**config.mk**
```make
export PLATFORM = asap7
export DESIGN_NAME = serial_add_sequencer
export DESIGN_NICKNAME = d
export VERILOG_FILES = /design/src/rtl/serial_add_sequencer.sv
export SDC_FILE = /design/constraint.sdc
export NUM_CORES = 1
export LEC_CHECK = 0
export ABC_CLOCK_PERIOD_IN_PS = 510
export BUFFER_PORTS_ARGS = -buffer_cell BUFx2_ASAP7_75t_R
export CAP_MARGIN = 40
export CORE_ASPECT_RATIO = 0.9
export CORE_MARGIN = 1
export CORE_UTILIZATION = 60
export CORNER = TC
export DETAILED_ROUTE_END_ITERATION = 16
export HOLD_SLACK_MARGIN = 3.0
export MAX_ROUTING_LAYER = M5
export PLACE_DENSITY_LB_ADDON = 0.2
export RECOVER_POWER = 50
export SYNTH_ARGS = -nofsm -noshare
export SYNTH_HDL_FRONTEND = slang
export SYNTH_SLANG_ARGS = --single-unit
```
**constraint.sdc**
```tcl
# times in ps, capacitances in fF
create_clock -name clk -period 510 [get_ports clk]
set_input_delay 51 -clock clk [delete_from_list [all_inputs] [get_ports clk]]
set_output_delay 51 -clock clk [all_outputs]
set_load 2 [all_outputs]
```
**src/rtl/serial_add_sequencer.sv**
```systemverilog
// -----------------------------------------------------------------------------
// serial_add_sequencer
//   Bit-serial add/subtract controller. A single 1-bit full-adder cell (two half
//   adders plus an OR) is reused across all WIDTH bits of the operand pair,
//   LSB first, one bit per clock. The host starts an operation with a one-cycle
//   start request in IDLE and receives a one-cycle done pulse with the result.
//
// Parameters
//   WIDTH  operand/result width in bits (2..32)
//
// Ports
//   clk    in   rising-edge clock
//   rst    in   synchronous active-high reset
//   start  in   request, accepted only in IDLE
//   sub    in   0: a+b+cin, 1: a-b (a + ~b + 1, cin ignored)
//   cin    in   carry-in for add
//   a, b   in   operands, sampled only on the accepting edge
//   busy   out  high while an operation is in RUN or DONE
//   done   out  one-cycle pulse, sum/cout/ovf valid
//   sum    out  result, held until the next operation completes
//   cout   out  carry out of the MSB (subtract: 1 = no borrow)
//   ovf    out  signed overflow (carry into MSB xor carry out of MSB)
// -----------------------------------------------------------------------------
module serial_add_sequencer #(
    parameter int WIDTH = 8
) (
    input  logic             clk,
    input  logic             rst,
    input  logic             start,
    input  logic             sub,
    input  logic             cin,
    input  logic [WIDTH-1:0] a,
    input  logic [WIDTH-1:0] b,
    output logic             busy,
    output logic             done,
    output logic [WIDTH-1:0] sum,
    output logic             cout,
    output logic             ovf
);

    localparam int CNT_W = (WIDTH > 1) ? $clog2(WIDTH) : 1;

    typedef enum logic [1:0] {
        S_IDLE = 2'd0,
        S_RUN  = 2'd1,
        S_DONE = 2'd2
    } state_t;

    state_t           r_state;
    state_t           w_state_next;

    logic [WIDTH-1:0] r_a_sh;
    logic [WIDTH-1:0] r_b_sh;
    logic [WIDTH-1:0] r_result;
    logic             r_c;
    logic [CNT_W-1:0] r_cnt;

    logic [WIDTH-1:0] r_sum;
    logic             r_cout;
    logic             r_ovf;

    logic             w_accept;
    logic             w_last;
    logic             w_p;
    logic             w_g1;
    logic             w_g2;
    logic             w_s;
    logic             w_c_next;

    // Shared full-adder cell built from two half adders and an OR.
    assign w_p      = r_a_sh[0] ^ r_b_sh[0];
    assign w_g1     = r_a_sh[0] & r_b_sh[0];
    assign w_s      = w_p ^ r_c;
    assign w_g2     = w_p & r_c;
    assign w_c_next = w_g1 | w_g2;

    assign w_accept = (r_state == S_IDLE) && start;
    assign w_last   = (r_state == S_RUN) && (r_cnt == CNT_W'(WIDTH - 1));

    // State register
    always_ff @(posedge clk) begin
        if (rst) begin
            r_state <= S_IDLE;
        end else begin
            r_state <= w_state_next;
        end
    end

    // Next-state logic
    always_comb begin
        w_state_next = r_state;
        case (r_state)
            S_IDLE:  if (start)  w_state_next = S_RUN;
            S_RUN:   if (w_last) w_state_next = S_DONE;
            S_DONE:  w_state_next = S_IDLE;
            default: w_state_next = S_IDLE;
        endcase
    end

    // Output logic
    always_comb begin
        busy = (r_state != S_IDLE);
        done = (r_state == S_DONE);
        sum  = r_sum;
        cout = r_cout;
        ovf  = r_ovf;
    end

    // Serial datapath and result registers
    always_ff @(posedge clk) begin
        if (rst) begin
            r_a_sh   <= '0;
            r_b_sh   <= '0;
            r_result <= '0;
            r_c      <= 1'b0;
            r_cnt    <= '0;
            r_sum    <= '0;
            r_cout   <= 1'b0;
            r_ovf    <= 1'b0;
        end else if (w_accept) begin
            // Subtraction is a + ~b + 1: invert B and force the initial carry.
            r_a_sh   <= a;
            r_b_sh   <= sub ? ~b : b;
            r_c      <= sub ? 1'b1 : cin;
            r_cnt    <= '0;
        end else if (r_state == S_RUN) begin
            r_a_sh   <= {1'b0, r_a_sh[WIDTH-1:1]};
            r_b_sh   <= {1'b0, r_b_sh[WIDTH-1:1]};
            r_result <= {w_s, r_result[WIDTH-1:1]};
            r_c      <= w_c_next;
            if (!w_last) begin
                r_cnt <= r_cnt + CNT_W'(1);
            end
            // On the MSB edge r_c is the carry into the MSB, so the final
            // result, carry-out and overflow are all known here and land in
            // the output registers exactly as the FSM enters DONE.
            if (w_last) begin
                r_sum  <= {w_s, r_result[WIDTH-1:1]};
                r_cout <= w_c_next;
                r_ovf  <= r_c ^ w_c_next;
            end
        end
    end

endmodule

```
**asap7_excerpts/config.mk**
```make
# Excerpt of asap7/config.mk
# The design's config.mk overrides what is set with ?=.
export DONT_USE_CELLS          = *x1p*_ASAP7* *xp*_ASAP7*
export DONT_USE_CELLS          += SDF* ICG*
export IO_PLACER_H             ?= M4
export IO_PLACER_V             ?= M5
export PLACE_DENSITY ?= 0.60
export MIN_ROUTING_LAYER       ?= M2
export MIN_CLK_ROUTING_LAYER   ?= M4
export MAX_ROUTING_LAYER       ?= M7
```
**asap7_excerpts/tech.lef**
```lef
# Excerpt of asap7/lef/asap7_tech_1x_201209.lef
LAYER M1
  TYPE ROUTING ;
  DIRECTION VERTICAL ;
  PITCH 0.036 ;
  WIDTH 0.018 ;
END M1
LAYER M2
  TYPE ROUTING ;
  DIRECTION HORIZONTAL ;
  WIDTH 0.018 ;
  PITCH 0.045 0.036 ;
END M2
LAYER M3
  TYPE ROUTING ;
  DIRECTION VERTICAL ;
  PITCH 0.036 ;
  WIDTH 0.018 ;
END M3
LAYER M4
  TYPE ROUTING ;
  DIRECTION HORIZONTAL ;
  PITCH 0.048 ;
  WIDTH 0.024 ;
END M4
LAYER M5
  TYPE ROUTING ;
  DIRECTION VERTICAL ;
  PITCH 0.048 ;
  WIDTH 0.024 ;
END M5
LAYER M6
  TYPE ROUTING ;
  DIRECTION HORIZONTAL ;
  PITCH 0.064 ;
  WIDTH 0.032 ;
END M6
LAYER M7
  TYPE ROUTING ;
  DIRECTION VERTICAL ;
  PITCH 0.064 ;
  WIDTH 0.032 ;
  TYPE ROUTING ;
  DIRECTION VERTICAL ;
END M7
# Excerpt of asap7/lef/asap7sc7p5t_28_R_1x_220121a.lef
SITE asap7sc7p5t
  CLASS CORE ;
  SIZE 0.054 BY 0.270 ;
END asap7sc7p5t
```
**asap7_excerpts/setRC.tcl**
```tcl
# Excerpt of asap7/setRC.tcl
# kohm/um and fF/um, for estimates until the routed wires are extracted.
set_layer_rc -layer M2 -resistance 4.62311E-02 -capacitance 1.84542E-01
set_layer_rc -layer M3 -resistance 3.63251E-02 -capacitance 1.53955E-01
set_layer_rc -layer M4 -resistance 2.03083E-02 -capacitance 1.89434E-01
set_layer_rc -layer M5 -resistance 1.93005E-02 -capacitance 1.71593E-01
set_layer_rc -layer M6 -resistance 1.18619E-02 -capacitance 1.76146E-01
set_layer_rc -layer M7 -resistance 1.25311E-02 -capacitance 1.47030E-01
set_wire_rc -signal -resistance 3.23151E-02 -capacitance 1.73323E-01
set_wire_rc -clock -resistance 5.13971E-02 -capacitance 1.44549E-01
```
**asap7_excerpts/cells.lib**
```liberty
/* Parts of the Liberty data used for synthesis and timing (excerpt, values as in the source). It
   holds, for a selection of cell families, the type with the most instances after synthesis. Some
   cells of the worst setup path after synthesis are included. Delay tables are given for some arcs
   of that path, cut to the rows and columns near its slews and loads. Further tables are examples,
   with their first few index points only. Units and nominal conditions, the same in each file, are
   given once. Everything else is left out. */
/* asap7/lib/NLDM/asap7sc7p5t_AO_RVT_TT_nldm_211120.lib.gz */
library (asap7sc7p5t_AO_RVT_TT_nldm_211120) {
  delay_model : table_lookup;
  capacitive_load_unit (1,ff);
  leakage_power_unit : "1pW";
  time_unit : "1ps";
  voltage_unit : "1V";
  input_threshold_pct_fall : 50;
  input_threshold_pct_rise : 50;
  nom_temperature : 25;
  nom_voltage : 0.7;
  output_threshold_pct_fall : 50;
  output_threshold_pct_rise : 50;
  slew_lower_threshold_pct_fall : 10;
  slew_lower_threshold_pct_rise : 10;
  slew_upper_threshold_pct_fall : 90;
  slew_upper_threshold_pct_rise : 90;
  operating_conditions (PVT_0P7V_25C) {
    process : 1;
    temperature : 25;
    voltage : 0.7;
  }
  lu_table_template (delay_template_7x7_x1) {
    variable_1 : input_net_transition;
    variable_2 : total_output_net_capacitance;
  }
  cell (AOI21x1_ASAP7_75t_R) {
    area : 0.11664;
    pin (Y) {
      direction : output;
      function : "(!A1 * !B) + (!A2 * !B)";
      timing () {
        related_pin : "A2";
        timing_sense : negative_unate;
        timing_type : combinational;
        cell_rise (delay_template_7x7_x1) {
          index_1 ("10, 20");
          index_2 ("0.36, 0.72");
          values ( \
            "10.205, 11.6247", \
            "12.4691, 14.1163" \
          );
        }
      }
    }
    pin (A1) {
      direction : input;
      capacitance : 1.11252;
    }
    pin (A2) {
      direction : input;
      capacitance : 0.963289;
    }
    pin (B) {
      direction : input;
      capacitance : 1.13437;
    }
  }
}
/* asap7/lib/NLDM/asap7sc7p5t_INVBUF_RVT_TT_nldm_220122.lib.gz */
library (asap7sc7p5t_INVBUF_RVT_TT_nldm_211120) {
  lu_table_template (delay_template_7x7_x1) {
    variable_1 : input_net_transition;
    variable_2 : total_output_net_capacitance;
  }
  cell (BUFx3_ASAP7_75t_R) {
    area : 0.08748;
    pin (Y) {
      direction : output;
      function : "A";
      timing () {
        related_pin : "A";
        timing_sense : positive_unate;
        timing_type : combinational;
        cell_fall (delay_template_7x7_x1) {
          index_1 ("40, 80, 160");
          index_2 ("2.88, 5.76, 11.52, 23.04");
          values ( \
            "30.5576, 34.4179, 41.1153, 53.6814", \
            "39.3076, 43.3931, 50.3196, 63.009", \
            "51.374, 55.7983, 62.9923, 75.8811" \
          );
        }
      }
    }
    pin (A) {
      direction : input;
      capacitance : 0.62959;
    }
  }
  cell (INVx1_ASAP7_75t_R) {
    area : 0.04374;
    leakage_power () {
      value : 51.1588;
    }
    pin (Y) {
      direction : output;
      function : "!A";
      timing () {
        related_pin : "A";
        timing_sense : negative_unate;
        timing_type : combinational;
        cell_rise (delay_template_7x7_x1) {
          index_1 ("40, 80");
          index_2 ("1.44, 2.88, 5.76");
          values ( \
            "20.6986, 28.2361, 39.9619", \
            "28.1233, 38.7407, 54.3196" \
          );
        }
      }
    }
    pin (A) {
      direction : input;
      capacitance : 0.619928;
    }
  }
}
/* asap7/lib/NLDM/asap7sc7p5t_OA_RVT_TT_nldm_211120.lib.gz */
library (asap7sc7p5t_OA_RVT_TT_nldm_211120) {
  cell (OA211x2_ASAP7_75t_R) {
    area : 0.11664;
    leakage_power () {
      value : 158.446;
    }
    pin (Y) {
      direction : output;
      function : "(A1 * B * C) + (A2 * B * C)";
    }
    pin (A1) {
      direction : input;
      capacitance : 0.488092;
    }
    pin (A2) {
      direction : input;
      capacitance : 0.516908;
    }
    pin (B) {
      direction : input;
      capacitance : 0.393812;
    }
    pin (C) {
      direction : input;
      capacitance : 0.404454;
    }
  }
}
/* asap7/lib/NLDM/asap7sc7p5t_SEQ_RVT_TT_nldm_220123.lib */
library (asap7sc7p5t_SEQ_RVT_TT_nldm_220123) {
  lu_table_template (delay_template_7x7) {
    variable_1 : input_net_transition;
    variable_2 : total_output_net_capacitance;
  }
  power_lut_template (passive_power_template_7x1) {
    variable_1 : input_transition_time;
  }
  cell (DFFHQNx1_ASAP7_75t_R) {
    area : 0.2916;
    leakage_power () {
      value : 229.737;
    }
    pin (QN) {
      direction : output;
      function : "IQN";
      timing () {
        related_pin : "CLK";
        timing_sense : non_unate;
        timing_type : rising_edge;
        cell_fall (delay_template_7x7) {
          index_1 ("5, 10");
          index_2 ("2.88, 5.76");
          values ( \
            "58.9449, 71.3712", \
            "60.6831, 73.1098" \
          );
        }
      }
    }
    pin (CLK) {
      direction : input;
      capacitance : 0.474736;
      internal_power () {
        when : "(!D * !QN)";
        fall_power (passive_power_template_7x1) {
          index_1 ("5, 10, 20");
          values ( \
            "0.573837, 0.570405, 0.564506" \
          );
        }
      }
    }
    pin (D) {
      direction : input;
      capacitance : 0.558822;
    }
    ff (IQN,IQNN) {
      clocked_on : "CLK";
      next_state : "!D";
    }
  }
}
/* asap7/lib/NLDM/asap7sc7p5t_SIMPLE_RVT_TT_nldm_211120.lib.gz */
library (asap7sc7p5t_SIMPLE_RVT_TT_nldm_211120) {
  lu_table_template (delay_template_7x7_x1) {
    variable_1 : input_net_transition;
    variable_2 : total_output_net_capacitance;
  }
  cell (NAND2x1_ASAP7_75t_R) {
    area : 0.08748;
    pin (Y) {
      direction : output;
      function : "(!A) + (!B)";
      timing () {
        related_pin : "A";
        timing_sense : negative_unate;
        timing_type : combinational;
        cell_fall (delay_template_7x7_x1) {
          index_1 ("20, 40");
          index_2 ("5.76, 11.52");
          values ( \
            "25.8649, 42.3261", \
            "30.6774, 47.2905" \
          );
        }
      }
    }
    pin (A) {
      direction : input;
      capacitance : 0.990183;
    }
    pin (B) {
      direction : input;
      capacitance : 0.990331;
    }
  }
  cell (OR3x1_ASAP7_75t_R) {
    area : 0.08748;
    pin (Y) {
      direction : output;
      function : "(A) + (B) + (C)";
      timing () {
        related_pin : "C";
        timing_sense : positive_unate;
        timing_type : combinational;
        cell_fall (delay_template_7x7_x1) {
          index_1 ("10, 20, 40");
          index_2 ("0.72, 1.44");
          values ( \
            "29.074, 32.6708", \
            "31.1625, 34.7543", \
            "34.8504, 38.4776" \
          );
        }
      }
    }
    pin (A) {
      direction : input;
      capacitance : 0.591509;
    }
    pin (B) {
      direction : input;
      capacitance : 0.553062;
    }
    pin (C) {
      direction : input;
      capacitance : 0.553348;
    }
  }
}
```
### Word level (Yosys, flattened, before mapping)

Cells that the tools add are included.

* eq/ne operators: 5
* add/subtract/negate cells: 1
* reductions and logical operators: 10
* bitwise operators: 9
* muxes and demuxes: 11

Operators by type and width (count)
* $mux W8: 5
* $not A8 Y8: 1
* $reduce_and A2 Y1: 3
* $mux W2: 2
* $ne A2 B2 Y1 const B: 2
* $pmux W2 S2: 1
* $reduce_bool A2 Y1: 2
* $add A3 B1 Y3 const B: 1
* $eq A3 B3 Y1 const B: 1
* $mux W1: 3
* $reduce_and A3 Y1: 1
* $xor A1 B1 Y1: 3
* $and A1 B1 Y1: 2
* $eq A2 B1 Y1 const B: 1
* $eq A2 B2 Y1 const B: 1
* $logic_and A1 B1 Y1: 2
* $logic_not A2 Y1: 1
* $not A1 Y1: 2
* $reduce_or A2 Y1: 1
* $or A1 B1 Y1: 1

* output and inout port bits: 12
* flip-flop bits (word level): 40
* input bits: 21

### Depth between registers and ports, before layout

* word-level depth: 5
* mapped depth: 5
* depth with buffers taken out: 5

### Worst setup path after synthesis

Ideal clock, no wire load.

* path type: reg-to-reg
* start: register r_state[0]
* end: register r_cnt[2]
* path slack: 291.3 ps
* required time: 489.0 ps
* stages on the path, launching flop included: 6
* clock period less this slack: 218.7 ps
* arrival time: 197.7 ps
* path buffers: 1
* library setup time: 21.0 ps
* cells stage by stage: DFFHQNx1 -> INVx1 -> NAND2x1 -> BUFx3 -> OR3x1 -> AOI21x1

* longest elaborated chain between the ends: 4
* elaborated cells on any way between the ends: 7

RTL lines
* from (decl): RTL line 49 `state_t r_state;`
* from (signal assigned): RTL line 85 `r_state <= w_state_next;`
* $eq A2 B1 Y1: RTL line 78, 126
* $logic_and A1 B1 Y1: RTL line 78 `assign w_last = (r_state == S_RUN) && (r_cnt == CNT_W'(WIDTH - 1));`
* $not A1 Y1 (no line)
* $reduce_and A2 Y1 (no line)
* to (signal assigned): RTL line 132 `r_cnt <= r_cnt + CNT_W'(1);`
* to (decl): RTL line 56 `logic [CNT_W-1:0] r_cnt;`

Parallel ways exist; a longest one is shown, timed or not.
A chain may end at the register's enable or synchronous reset.

### Worst setup path after layout

* start: register r_state[1]
* end: output port done

* longest elaborated chain between the ends: 1

RTL lines
* $eq A2 B2 Y1: RTL line 103 `done = (r_state == S_DONE);`
* to (decl): RTL line 35 `output logic done,`

No other way between the ends.

### The excerpt's cells in the synthesized netlist

Cells by type
* DFFHQNx1: count 39, area 11.372 µm²
* INVx1: count 35, area 1.531 µm²
* OA211x2: count 19, area 2.216 µm²
* NAND2x1: count 17, area 1.487 µm²
* OR3x1: count 14, area 1.225 µm²
* AOI21x1: count 3, area 0.350 µm²
* BUFx3: count 3, area 0.262 µm²
* types not in the excerpt (16): count 64, area 7.450 µm²
* all cells: count 194, area 25.894 µm²

### Slew, load and delay along the worst setup path after synthesis

Ideal clock, no wire load.

* path type: reg-to-reg
* launch clock arrival: 0.0 ps

Arc by arc
* DFFHQNx1: timing arc CLK -> QN, edges rise -> fall, input slew 0.0 ps, fanout 7, output load 4.16 fF, arc delay 62.7 ps
* INVx1: timing arc A -> Y, edges fall -> rise, input slew 43.0 ps, fanout 2, output load 1.62 fF, arc delay 22.2 ps
* NAND2x1: timing arc A -> Y, edges rise -> fall, input slew 25.5 ps, fanout 8, output load 7.14 fF, arc delay 31.1 ps
* BUFx3: timing arc A -> Y, edges fall -> fall, input slew 51.0 ps, fanout 10, output load 6.10 fF, arc delay 37.3 ps
* OR3x1: timing arc C -> Y, edges fall -> fall, input slew 19.4 ps, fanout 1, output load 0.96 fF, arc delay 32.2 ps
* AOI21x1: timing arc A2 -> Y, edges fall -> rise, input slew 14.4 ps, fanout 1, output load 0.56 fF, arc delay 12.0 ps

* arrival time: 197.7 ps
* required time: 489.0 ps
* path slack: 291.3 ps

==> results.cfg <==
[status]
status = finished, final reports clean

[detailed_routing]
vias = 1703
drtAntennaViolNets = 0
wl_um = 416
wl_per_cell_um = 1.558
wl_m4_um = 37
first_pass_iters = 4
m3_length_um = 200
drcViolationCount = 0
drt_iter0_drc = 51
routed_via_density = 6.378
wl_m2_um = 160

[global_routing]
use_m2_pct = 16.65
use_m3_pct = 13.87
grt_use_m4_pct = 3.075
grt_pass1_vias = 1652
grt_overflow = 0
grt_usage_pct = 9.698
grt_max_degree = 29
grt_pass1_wl_um = 703
grt-busiest-layer = M2

[floorplan]
io_pins = 33
die_h_um = 8.232
row_count = 22
core_um2 = 40.74
die-width_um = 8.924
die-area_um2 = 73.46
start_util_pct = 63.56

[finish]
final_net_count = 244
area_growth_pct = 13.74
regArea_um2 = 11.37
n_fill_cell = 200
multi_input_area_um2 = 11.96
final_cells = 267
drive_gt1_share_pct = 39.46
n_antenna_cell = 0

[critical_path]
critPathRequiredTime_ps = 459
crit_chain = INVx1, AND2x2, BUFx2
path_class = flip-flop to primary output
startpoint_type = flip-flop
cp_slowest_stage_delay_ps = 99
slowest_stage = DFFHQNx1
cp.arrival_ps = 282
cp_max_fo = 14
endpoint_kind = primary output

[power_and_ir_drop]
finalPower_mw = 0.1892
leakagePower_nw = 25.24
ir_worst_vdd_uv = 2269
power.density_nw_per_um2 = 6425

[clock_network]
clk_path_buf_depth = 2
htreeDepth = 2
clock_sinks = 39
cts_buffers = 5
clk_pin_slew_ps = 36
clock_latency_ps = 53
cts_tree = built
cts_hold_buf = 0
postCtsSetupRepairBufs = 0
cts-resized-gates = 0
cts-root-buf = BUFx2

[worst_hold_path]
hp-class = input port to flip-flop

[job]
maxCapViolCount = 0

[yosys]
synth-seq-cells = 39
yosys_warnings = 1
async_reset_ff_share_pct = 0
syn_area_per_cell_um2 = 0.1335
netlist_area_um2 = 25.89
seq_area_frac_synth_pct = 43.92
yosysMostFrequentCell = DFFHQNx1
synthDominantCellAreaShare_pct = 43.92
synth_xor_area_share_pct = 5.574
synthFlopType = DFFHQNx1
yosys-top-cells-count = 39 x DFFHQNx1, 35 x INVx1, 19 x OA211x2, 17 x NAND2x1, 14 x OR3x1
synth.distinct_cells = 23
synth_area_leaders = DFFHQNx1 44%, OA211x2 8.6%, INVx1 5.9%
synth-compound-area-share_pct = 22.47
synthAdderAreaFrac_pct = 0.7883
syn-instance-count = 194
syn-num-nets = 216
synth_simple_gate_area_share_pct = 17.79
synth_comb_area_leader = compound AO/OA/AOI/OAI gates
yosys.area.top_type = DFFHQNx1

[sta]
rsz0062_at_grt = no
hold_viol = 0
hold_slack_ps = 12.20
setup-violations-final = 0
finalMaxSlewViolations = 0
relSlewSlack_pct = 50.69
fin_crit_ps = 332.7
tightest_slew_ps = 157.8
fmax_mhz = 3005
fin_ws_ps = 177.3
min_period_over_period_pct = 65.24
clock_skew_ps = 4.797
finalSetupTns_ps = 0

[placed_design]
portBuffers = 32
dp_cells = 259
dp_slack_ps = 225.2
gp_congestion = 0.5063
detailed_place_hpwl_um = 308.3
## layout by cell type, fill, tap and decap left out
cell | netlist | layout
AND2x2 | 9 | 10
AND3x1 | 4 | 4
AO21x1 | 7 | 7
AO222x2 | 7 | 7
AO32x1 | 7 | 7
AOI211x1 | 1 | 1
AOI21x1 | 3 | 3
BUFx10 | 0 | 3
BUFx2 | 7 | 37
DFFHQNx1 | 39 | 39
FAx1 | 1 | 1
INVx1 | 35 | 35
NAND2x1 | 17 | 17
NOR2x1 | 3 | 4
OA211x2 | 19 | 19
OA21x2 | 3 | 3
OAI21x1 | 1 | 1
OR3x1 | 14 | 14
OR4x1 | 2 | 2
XOR2x2 | 9 | 9
## area by class of cell
cell class	instances	area share, %
tap	44	4.356
sequential	39	38.61
clock buffer	8	3.317
timing repair buffer	32	7.921
inverter	35	5.198
multi-input combinational	109	40.59
## registers in the layout, indices dropped and copies added (netlist names)
name / count
cout: 1
ovf: 1
r_a_sh: 8
r_b_sh: 8
r_c: 1
r_cnt: 3
r_result: 7
r_state: 2
sum: 8
## kinds of logic after synthesis
group                      after synthesis
AOI/OAI and AO/OA                       48
xor gates and xnor gates                 9
and+or+nand+nor                         51
adders and majority gates                1
buffers and inverters                   46
DFF                                     39
## layer usage
layer | part of all wire, % | vias to the layer above
M1 | - | 714
M2 | 38 | 870
M3 | 48 | 96
M4 | 8.9 | 23
M5 | 4.3 | 0
M6 | 0 | 0
M7 | 0 | -
## worst max-delay path: cells and delay by family (launching register included)
family,cells,cell delay [ps]
buf+inv,2,87
flops,1,99
simple gates,1,40
## path summary, 6_finish.rpt
kind / start / end / slack [ps] / cells past startpoint
worst max-delay path: r_state[1] / done / 177 / 3
worst min-delay path: rst / r_b_sh[7] / 12 / 2
worst max register to register: r_state[0] / r_cnt[1] / 223 / 4
worst min register to register: r_cnt[2] / r_cnt[2] / 61 / 1
## per-stage QoR
stage	cell area [um^2]	util, %
after global placement	28.59	70.19
after global routing	29.45	72.30
after detailed placement	28.59	70.19
after floorplan	25.89	-
after CTS	29.57	72.58
final	29.45	72.30
## where the power goes
part           leakage, nW  internal [mW]  switching (mW)
clock                 1.26         0.0345          0.0294
sequential            8.69         0.0960         0.00277
combinational         15.3         0.0138          0.0127
No activity file was read; power rests on OpenSTA's default activity.
